[src/rtl/modulo_matriz_buffer.sv]
// rtl/modulo_matriz_buffer.sv - ROWS x COLS LED matrix frame buffer with multiplexed row scanner
// Define MATRIZ_DBUF_EN for separate write/display buffers with a frame-aligned swap.
module modulo_matriz_buffer #(
  parameter int ROWS     = 7,
  parameter int COLS     = 5,
  parameter int SCAN_DIV = 50000,
  localparam int RW      = $clog2(ROWS)
) (
  input  logic                 clk,
  input  logic                 clr,
  input  logic                 wr_en,
  input  logic [RW-1:0]        wr_row,
  input  logic [COLS-1:0]      wr_data,
  input  logic                 clr_all,
  input  logic                 swap_req,
  output logic                 swap_ack,
  output logic                 frame_start,
  output logic [ROWS-1:0]      row_sel,
  output logic [COLS-1:0]      col_out,
  output logic [ROWS*COLS-1:0] frame_out
);

  localparam int CW  = (SCAN_DIV > 1) ? $clog2(SCAN_DIV) : 1;
  localparam int RW1 = RW + 1;
  localparam logic [CW-1:0] CNT_MAX = CW'(SCAN_DIV - 1);
  localparam logic [RW-1:0] ROW_MAX = RW'(ROWS - 1);
  localparam logic [RW:0]   ROW_LIM = RW1'(ROWS);

  logic [ROWS-1:0][COLS-1:0] wbuf;
  logic [ROWS-1:0][COLS-1:0] disp;
  logic [CW-1:0]             cnt;
  logic [RW-1:0]             row_idx;
  logic [RW-1:0]             next_row;
  logic                      tick;
  logic                      wrap;
  logic                      row_ok;

  assign tick      = (cnt == CNT_MAX);
  assign wrap      = tick && (row_idx == ROW_MAX);
  assign row_ok    = ({1'b0, wr_row} < ROW_LIM);
  assign frame_out = disp;

  always_comb begin
    next_row = row_idx;
    if (tick) next_row = (row_idx == ROW_MAX) ? '0 : row_idx + RW'(1);
  end

  always_ff @(posedge clk or posedge clr) begin
    if (clr) begin
      wbuf <= '0;
    end else if (clr_all) begin
      wbuf <= '0;
    end else if (wr_en && row_ok) begin
      wbuf[wr_row] <= wr_data;
    end
  end

`ifdef MATRIZ_DBUF_EN
  logic pending;

  // Commit copies the pre-edge write buffer, so a same-cycle write lands only in wbuf.
  always_ff @(posedge clk or posedge clr) begin
    if (clr) begin
      disp     <= '0;
      pending  <= 1'b0;
      swap_ack <= 1'b0;
    end else begin
      swap_ack <= wrap && pending;
      if (wrap && pending) begin
        disp    <= wbuf;
        pending <= 1'b0;
      end else if (swap_req) begin
        pending <= 1'b1;
      end
    end
  end
`else
  logic unused_swap_req;

  assign unused_swap_req = swap_req;
  assign disp            = wbuf;
  assign swap_ack        = 1'b0;
`endif

  // col_out samples the registered display, so content edits reach it one edge after frame_out.
  always_ff @(posedge clk or posedge clr) begin
    if (clr) begin
      cnt         <= '0;
      row_idx     <= '0;
      row_sel     <= ROWS'(1);
      col_out     <= '0;
      frame_start <= 1'b0;
    end else begin
      cnt         <= tick ? '0 : cnt + CW'(1);
      row_idx     <= next_row;
      row_sel     <= ROWS'(1) << next_row;
      col_out     <= disp[next_row];
      frame_start <= wrap;
    end
  end

endmodule

[config.mk]
export PLATFORM = asap7
export DESIGN_NAME = modulo_matriz_buffer
export DESIGN_NICKNAME = d
export VERILOG_FILES = /design/src/rtl/modulo_matriz_buffer.sv
export SDC_FILE = /design/constraint.sdc
export NUM_CORES = 1
export LEC_CHECK = 0
export CAP_MARGIN = 10
export CELL_PAD_IN_SITES_DETAIL_PLACEMENT = 2
export CELL_PAD_IN_SITES_GLOBAL_PLACEMENT = 2
export CORE_UTILIZATION = 39
export CORNER = WC
export CTS_BUF_LIST = BUFx4_ASAP7_75t_R BUFx8_ASAP7_75t_R
export CTS_CLUSTER_SIZE = 14
export DETAILED_ROUTE_END_ITERATION = 7
export DONT_BUFFER_PORTS = 1
export PLACE_DENSITY_LB_ADDON = 0.1
export SYNTH_ARGS = -nofsm -noshare
export SYNTH_HDL_FRONTEND = slang
export SYNTH_SLANG_ARGS = --single-unit
[constraint.sdc]
# times in ps, capacitances in fF
create_clock -name clk -period 510 [get_ports clk]
set_input_delay 51 -clock clk [delete_from_list [all_inputs] [get_ports clk]]
set_output_delay 51 -clock clk [all_outputs]
set_load 1 [all_outputs]
==> out/metrics.cfg, run 1 <==
[timing]
finalSetupViolCount=0
holdWs_ps=4.62
drv_slew=0
fin_ws_ps=12.8
rsz0062_at_grt=false
worst_slew_pin_slew_ps=163
maxClockFrequency_ghz=2.01
skew_ps=5.68
slew_headroom_pct=48.9
hold_violations=0
period_share_pct=97.5
fin_crit_ps=497

[routing]
vias=4065
first_iter_violations=83
m4_length_um=100
route.detailed.drc=0
avgRoutedWirePerCell_um=2.45
ant_nets=0
wl_m2_um=569
drt_first_pass_iters=4
routed_via_density=7.03
routed_wirelength_um=1420
wl_m3_um=702

[run]
drv_cap=0

[die]
die_y_um=14.1
initial_utilization_pct=40.0
core_um2=144
ioPinCount=62
fp.dieW_um=14.1
die_area_um2=200
row_count=44

[clocking]
clk_pin_slew_ps=31
clock_latency_ps=89
htree_levels=3
cts_buffers=9
cts_buffer_depth=2
cts_setup_buffers=0
clock-sinks=67
cts_root_buf=BUFx4
cts_tree=done

[outcome]
status=finished, final reports clean

[pwr]
vdd_ir_drop_max_mv=0.820
p_clk_share_pct=44.1
switching_power_mw=0.0532
switching_share_pct=30.7
power_frac_comb_pct=11.1
total_power_mw=0.173
p_per_area_nw_per_um2=2740
cellInternalPower_mw=0.119
seqPwrFrac_pct=44.8
p_leak_nw=671

[final_layout]
nets=500
fillers=921
area_growth_syn_to_layout_pct=9.74
n_antenna_cell=0
finalNonFillerCells=578
final_cell_mix=DFFASRHQNx1 (67), TIEHIx1 (67), INVx1 (61)
final_cell_area_um2=63.1
drive_above_1_share_pct=27.3

[worst_setup_path]
cp_max_fo=3
worstPathRequired_ps=569
cp_slowest_stage_delay_ps=111
arrival_ps=556
critPathMostFrequentCell=OR5x2
worstSetupEndpointType=flop
slowest_stage=DFFASRHQNx1
path_class=reg -> reg
worstPathCellList=OR5x2, OR5x2, OR4x1, OR3x1, INVx1, AO21x2
critPathLaunchType=flop

[synth]
ys_ff_latch=67
synth-main-ff-cell=DFFASRHQNx1
avgSynthCellArea_um2=0.133
synth_area_um2=57.5
synth.distinct_cells=30
async_reset_ff_share_pct=100
synth_seq_area_share_pct=44.2
syn_inst=433
yosys_warnings=1

[placed_design]
hpwl_um=1050
placedCellCount=556
pre_cts_ws_ps=1.96
io_buffers=0
gp_congestion=0.580
placedInstanceArea_um2=60.8

[grt]
grt_usage_pct=8.93
grt_pass1_wl_um=2180
grt_max_degree=36
grt_overflow_total=0
first_global_vias=3923

[worst_hold_path]
hp-class=in -> async

[synth_stat cells, drive strengths merged (5+ instances only)]
cell type,number,share of area (%)
DFFASRHQN,67,44
INV,63,4.8
BUF,59,7.6
NAND2,47,7.2
OA211,41,8.3
OR3,23,3.5
AND3,18,2.7
AND2,17,2.6
AND4,15,2.7
OR4,11,2.0
NOR2,9,1.4
OAI21,8,1.6
OR5,8,1.7
XOR2,8,2.2
AO21,7,1.1
AND5,6,1.2
AOI21,5,1.0
[state kept, by name, summed over array words and instances (netlist names)]
signal and count:
cnt 16, col_out 5, frame_out 35, frame_start 1, row_idx 3, row_sel 7
[final cells by class]
type	count	area (um2)	share of cell area, %
sequential	67	25.4	40.3
multi-input combinational	242	25.2	39.9
tie	68	2.97	4.71
inverter	63	2.80	4.44
timing repair buffer	36	2.76	4.37
tap	88	2.57	4.07
clock buffer	14	1.43	2.26
[logic make-up (layout without fill, tap and decap cells)]
group | after synthesis | count (layout) | synth area share (%)
AO/OA/AOI/OAI | 75 | 75 | 15.2
XOR/XNOR | 9 | 9 | 2.51
buffers and inverters | 122 | 113 | 12.4
flip-flops | 67 | 67 | 44.2
other | 2 | 68 | 0.152
AND/OR/NAND/NOR | 158 | 158 | 25.6
[metrics by stage]
stage,utilization [%],TNS [ps]
floorplan,-,-9.53
global placement,42.3,0
detailed placement,42.3,0
CTS,43.7,0
global route,43.9,0
finish,43.9,0
[power groups by stage]
stage	Sequential [mW]	Clock, mW	Combinational, mW
after floorplan	0.0790	0	0.0176
after global placement	0.0796	0	0.0172
after detailed placement	0.0796	0	0.0174
after CTS	0.0776	0.0782	0.0193
after global routing	0.0778	0.0820	0.0207
final	0.0776	0.0764	0.0192
[timing repair]
| item | 4_1_cts | 5_1_grt |
|---|---|---|
| endpoints found under the hold margin | 70 | 0 |
| endpoints found under the setup margin | 2 | 5 |
| pin swaps | 0 | 0 |
| resized for setup | 1 | 4 |
| hold buffers | 8 | 0 |
[path summary, 6_finish.rpt]
path	slack, ps	startpoint	cells after the start	to
max reg2reg	13	cnt[4]$_DFF_PP0_	6	cnt[15]$_DFF_PP0_
min in group clk	21	wr_data[2]	2	frame_out[7]$_DFFE_PP0P_
max in group asynchronous	378	clr	4	cnt[14]$_DFF_PP0_
min	5	clr	3	col_out[1]$_DFF_PP0_
max	13	cnt[4]$_DFF_PP0_	6	cnt[15]$_DFF_PP0_
min reg2reg	108	cnt[15]$_DFF_PP0_	1	cnt[15]$_DFF_PP0_
[worst max-delay path, delay by kind of cell, from the launching register on]
family	cells	cell delay [ps]
buffers and inverters	1	17
AND/OR/NAND/NOR	4	309
AO/OA/AOI/OAI	1	30
flip-flops	1	111
[layer usage]
metal / vias to the layer above / part of all wire (%) / GRT usage (%)
M6: 0 / 0 / 0
M5: 0 / 3.2 / 2.80
M2: 2343 / 40 / 20.2
M3: 186 / 50 / 17.9
M4: 46 / 7.1 / 2.78
M7: - / 0 / 0
M1: 1490 / - / -
Note: power is estimated with default switching activity, not from simulation.
==> run 2: changes to the inputs <==
Settings changed: CAP_MARGIN 10 to default, CORE_UTILIZATION 39 to 25.
==> run 2 against run 1 <==
Compared with the run above: non-clock buffer count increased by 3; clock power increased by 4.2%; first-iteration DRC count increased by 28%; clock skew increased by 1.5 ps; wire length increased by 8.5%; largest power group is now the clock network; highest routed layer unchanged; via count decreased by 1.3%.
==> out/metrics.cfg, run 2 (synthesized netlist as in run 1, its figures left out) <==
[grt]
grt_max_degree=31
grt_usage_pct=6.44
grt_pass1_wl_um=2350
grt_overflow_total=0
first_global_vias=3977

[timing]
holdWs_ps=10.5
period_share_pct=96.3
fin_crit_ps=491
slew_headroom_pct=48.0
skew_ps=7.14
hold_violations=0
worst_slew_pin_slew_ps=166
maxClockFrequency_ghz=2.04
rsz0062_at_grt=false
finalSetupViolCount=0
drv_slew=0

[routing]
routed_via_density=6.63
drt_first_pass_iters=3
avgRoutedWirePerCell_um=2.54
route.detailed.drc=0
vias=4013
first_iter_violations=106
routed_wirelength_um=1540
ant_nets=0

[die]
die_y_um=17.2
core_um2=225
initial_utilization_pct=25.6
ioPinCount=62
row_count=55
fp.dieW_um=17.2
die_area_um2=295

[pwr]
seqPwrFrac_pct=43.9
vdd_ir_drop_max_mv=0.785
switching_share_pct=35.7
p_leak_nw=677
p_clk_share_pct=45.1
switching_power_mw=0.0630
power_frac_comb_pct=11.0
cellInternalPower_mw=0.113
total_power_mw=0.176
p_per_area_nw_per_um2=2760

[worst_setup_path]
arrival_ps=554
critPathMostFrequentCell=OR5x2
cp_slowest_stage_delay_ps=109
critPathLaunchType=flop
cp_max_fo=3
worstPathCellList=OR5x2, OR5x2, OR4x1, OR3x1, INVx1, AO21x2
worstPathRequired_ps=573
slowest_stage=DFFASRHQNx1
path_class=reg -> reg
worstSetupEndpointType=flop

[clocking]
clock-sinks=67
cts_buffers=9
clk_pin_slew_ps=38
clock_latency_ps=93
cts_setup_buffers=0
cts_buffer_depth=2
htree_levels=3
cts_root_buf=BUFx4
cts_tree=done

[final_layout]
final_cell_mix=DFFASRHQNx1 (67), TIEHIx1 (67), INVx1 (61)
finalCoreUtilization_pct=28.4
drive_above_1_share_pct=27.9
area_growth_syn_to_layout_pct=11.1
largest_register_ffs=35
finalNonFillerCells=605
nets=503
final_cell_area_um2=63.8
n_antenna_cell=0
fillers=1219

[run]
drv_cap=0

[placed_design]
placedInstanceArea_um2=61.7
placedCellCount=581
hpwl_um=1180
io_buffers=0
gp_congestion=0.538

[worst_hold_path]
hp-class=in -> async

[outcome]
status=finished, final reports clean

## run 2: timing repair
| item | in CTS | in global routing |
|---|---|---|
| setup endpoints to repair | 3 | 4 |
| pin swaps | 0 | 0 |
| endpoints found under the hold margin | 71 | 0 |
| hold buffers | 8 | 0 |
| resized for setup | 1 | 2 |
## run 2: area by class of cell
| type | count | area (um2) | share of cell area [%] |
|---|---|---|---|
| Tie cell | 68 | 2.97 | 4.66 |
| Multi-Input combinational cell | 242 | 24.9 | 39.1 |
| Inverter | 63 | 2.80 | 4.38 |
| Clock inverter | 6 | 0.496 | 0.776 |
| Clock buffer | 10 | 1.02 | 1.60 |
| Timing Repair Buffer | 39 | 3.02 | 4.73 |
| Tap cell | 110 | 3.21 | 5.02 |
| Sequential cell | 67 | 25.4 | 39.8 |
## run 2: layer usage
layer	GRT usage [%]	routed length, um	vias up
M7	0	0	-
M6	0	0	0
M5	2.01	52	0
M4	2.10	86	44
M3	12.8	745	138
M2	14.6	653	2332
M1	-	-	1499
## run 2: path summary, 6_finish.rpt
path	from	end	slack, ps	depth (start not counted)
hold reg to reg	cnt[15]$_DFF_PP0_	cnt[15]$_DFF_PP0_	107	1
setup reg to reg	cnt[4]$_DFF_PP0_	cnt[15]$_DFF_PP0_	19	6
setup / recovery	cnt[4]$_DFF_PP0_	cnt[15]$_DFF_PP0_	19	6
min in group clk	wr_data[4]	frame_out[19]$_DFFE_PP0P_	16	2
hold / removal	clr	frame_out[10]$_DFFE_PP0P_	10	3
max in group asynchronous	clr	frame_out[0]$_DFFE_PP0P_	375	4
## run 2: critical path: cells and delay by family (launching register included)
kind	cells	cell delay (ps)
buffers and inverters	1	16
AND/OR/NAND/NOR	4	306
AO/OA/AOI/OAI	1	29
flip-flops	1	109
## run 2: power groups by stage
stage                     sequential (mW)  combinational, mW  clock, mW
after global routing               0.0776             0.0212     0.0857
final                              0.0774             0.0194     0.0796
after CTS                          0.0774             0.0199     0.0825
after global placement             0.0797             0.0179          0
after floorplan                    0.0790             0.0176          0
after detailed placement           0.0796             0.0180          0
## run 2: metrics by stage
step	worst slack, ps	TNS (ps)
after floorplan	-9.53	-9.53
after global placement	7.98	0
after detailed placement	1.93	0
after CTS	2.90	0
after global routing	2.70	0
final	19.0	0
==> run 3: changes to the inputs <==
Settings changed: PLACE_DENSITY from default to 0.64, PLACE_DENSITY_LB_ADDON 0.1 to default.
==> run 3 against run 2 <==
Compared with the run above: combinational power is essentially flat; design area increased by 0.43%; setup slack got worse by 6.8 ps; register-to-register slack worse by 7 ps; wire length decreased by 1.8%; hold slack improved by 3.3 ps; power rose by 1.4%; clock skew is 0.43 ps higher; via count is 2.9% higher; sequential cell count unchanged; die area did not move; critical endpoint unchanged; largest power group unchanged.
==> out/metrics.cfg, run 3 (synthesized netlist as in run 1, its figures left out) <==
[timing]
fin_crit_ps=498
holdWs_ps=13.8
maxClockFrequency_ghz=2.01
period_share_pct=97.6
timing.setup.tns_ps=0
drv_slew=0
fin_ws_ps=12.1
skew_ps=7.57
hold_violations=0
worst_slew_pin_slew_ps=222
finalSetupViolCount=0
slew_headroom_pct=30.5

[worst_setup_path]
worstSetupEndpointType=flop
r2r-start=cnt[0]$_DFF_PP0_
critPathMostFrequentCell=OR5x2
slowest_stage=DFFASRHQNx1
cp_slowest_stage_delay_ps=101
cp_max_fo=3
path_class=reg -> reg
worstPathCellList=BUFx3, OR5x2, OR5x2, OR4x1, OR3x1, INVx1, AO21x2
rrSetupSlack_ps=12
critPathLaunchType=flop
worstPathRequired_ps=573
startpoint=cnt[0]$_DFF_PP0_
r2r_cells=7
arrival_ps=560
r2r_end=cnt[15]$_DFF_PP0_
crit_path_end=cnt[15]$_DFF_PP0_

[worst_hold_path]
hp-class=in -> async

[die]
row_count=55
core_um2=225
die_area_um2=295
fp.dieW_um=17.2
initial_utilization_pct=25.6
die_y_um=17.2
ioPinCount=62

[grt]
grt_usage_pct=6.29
first_global_vias=3898
grt_overflow_total=0
grt_pass1_wl_um=2280
grt_max_degree=36

[final_layout]
nets=506
n_antenna_cell=0
finalNonFillerCells=607
largest_register_ffs=35
drive_above_1_share_pct=27.8
area_growth_syn_to_layout_pct=11.5
final_cell_mix=DFFASRHQNx1 (67), TIEHIx1 (67), INVx1 (61)

[routing]
route.detailed.drc=0
first_iter_violations=120
ant_nets=0
vias=4129
routed_via_density=6.80
avgRoutedWirePerCell_um=2.49
drt_first_pass_iters=4
routed_wirelength_um=1510

[pwr]
cellInternalPower_mw=0.119
p_per_area_nw_per_um2=2790
switching_power_mw=0.0597
switching_share_pct=33.4
power_frac_comb_pct=11.0
total_power_mw=0.179
seqPwrFrac_pct=43.3
vdd_ir_drop_max_mv=0.765
p_leak_nw=685
p_clk_share_pct=45.7

[clocking]
clk_pin_slew_ps=32
cts_buffer_depth=2
clock_latency_ps=94
htree_levels=3
clock-sinks=67
cts_root_buf=BUFx4
cts_tree=done
cts_buffers=9

[outcome]
status=finished, final reports clean

[placed_design]
placedCellCount=581
io_buffers=0
pre_cts_ws_ps=4.22
hpwl_um=1140
gp_congestion=0.527

[run]
drv_cap=0

-- run 3: power by group through the flow --
stage	Combinational, mW	Sequential [mW]	Clock (mW)
detailed placement	0.0179	0.0796	0
floorplan	0.0176	0.0790	0
global placement	0.0176	0.0795	0
global route	0.0213	0.0776	0.0880
CTS	0.0200	0.0775	0.0839
finish	0.0197	0.0775	0.0818
-- run 3: worst min-delay path by stage --
stage	from	endpoint	slack (ps)
floorplan	cnt[0]$_DFF_PP0_	cnt[0]$_DFF_PP0_	86
global placement	clr	frame_out[17]$_DFFE_PP0P_	71
detailed placement	clr	frame_out[17]$_DFFE_PP0P_	72
CTS	wr_data[4]	frame_out[34]$_DFFE_PP0P_	12
global route	clr	row_sel[0]$_DFF_PP1_	8
finish	clr	row_sel[0]$_DFF_PP1_	14
-- run 3: metal layers --
| layer | global-route usage [%] | vias to the layer above | routed length, um |
|---|---|---|---|
| M4 | 2.12 | 45 | 109 |
| M6 | 0 | 0 | 0 |
| M7 | 0 | - | 0 |
| M5 | 2.10 | 0 | 45 |
| M3 | 12.6 | 190 | 747 |
| M1 | - | 1504 | - |
| M2 | 13.9 | 2390 | 606 |
-- run 3: cell type report --
cell class	instances	area, um2
Tie cell	68	2.97
Fill cell	1186	160
Clock inverter	4	0.306
Inverter	63	2.80
Clock buffer	11	1.27
Tap cell	110	3.21
Timing Repair Buffer	42	3.27
Sequential cell	67	25.4
Multi-Input combinational cell	242	24.9
-- run 3: per-stage QoR --
step	cell area (um2)	utilization, %
floorplan	60.4	-
global placement	61.6	27.5
detailed placement	61.6	27.5
CTS	63.9	28.4
global route	64.1	28.6
finish	64.1	28.6
-- run 3: worst max-delay path, delay by kind of cell, from the launching register on --
kind / cells / cell delay (ps)
compound gates: 1 / 30
buf+inv: 2 / 56
flops: 1 / 101
simple gates: 4 / 283
-- run 3: repair_timing --
action / 4_1_cts / 5_1_grt
gates resized for setup: 0 / 3
hold buffers: 9 / 0
setup buffers: 0 / 2
endpoints found under the hold margin: 68 / 0
setup endpoints to repair: 0 / 6
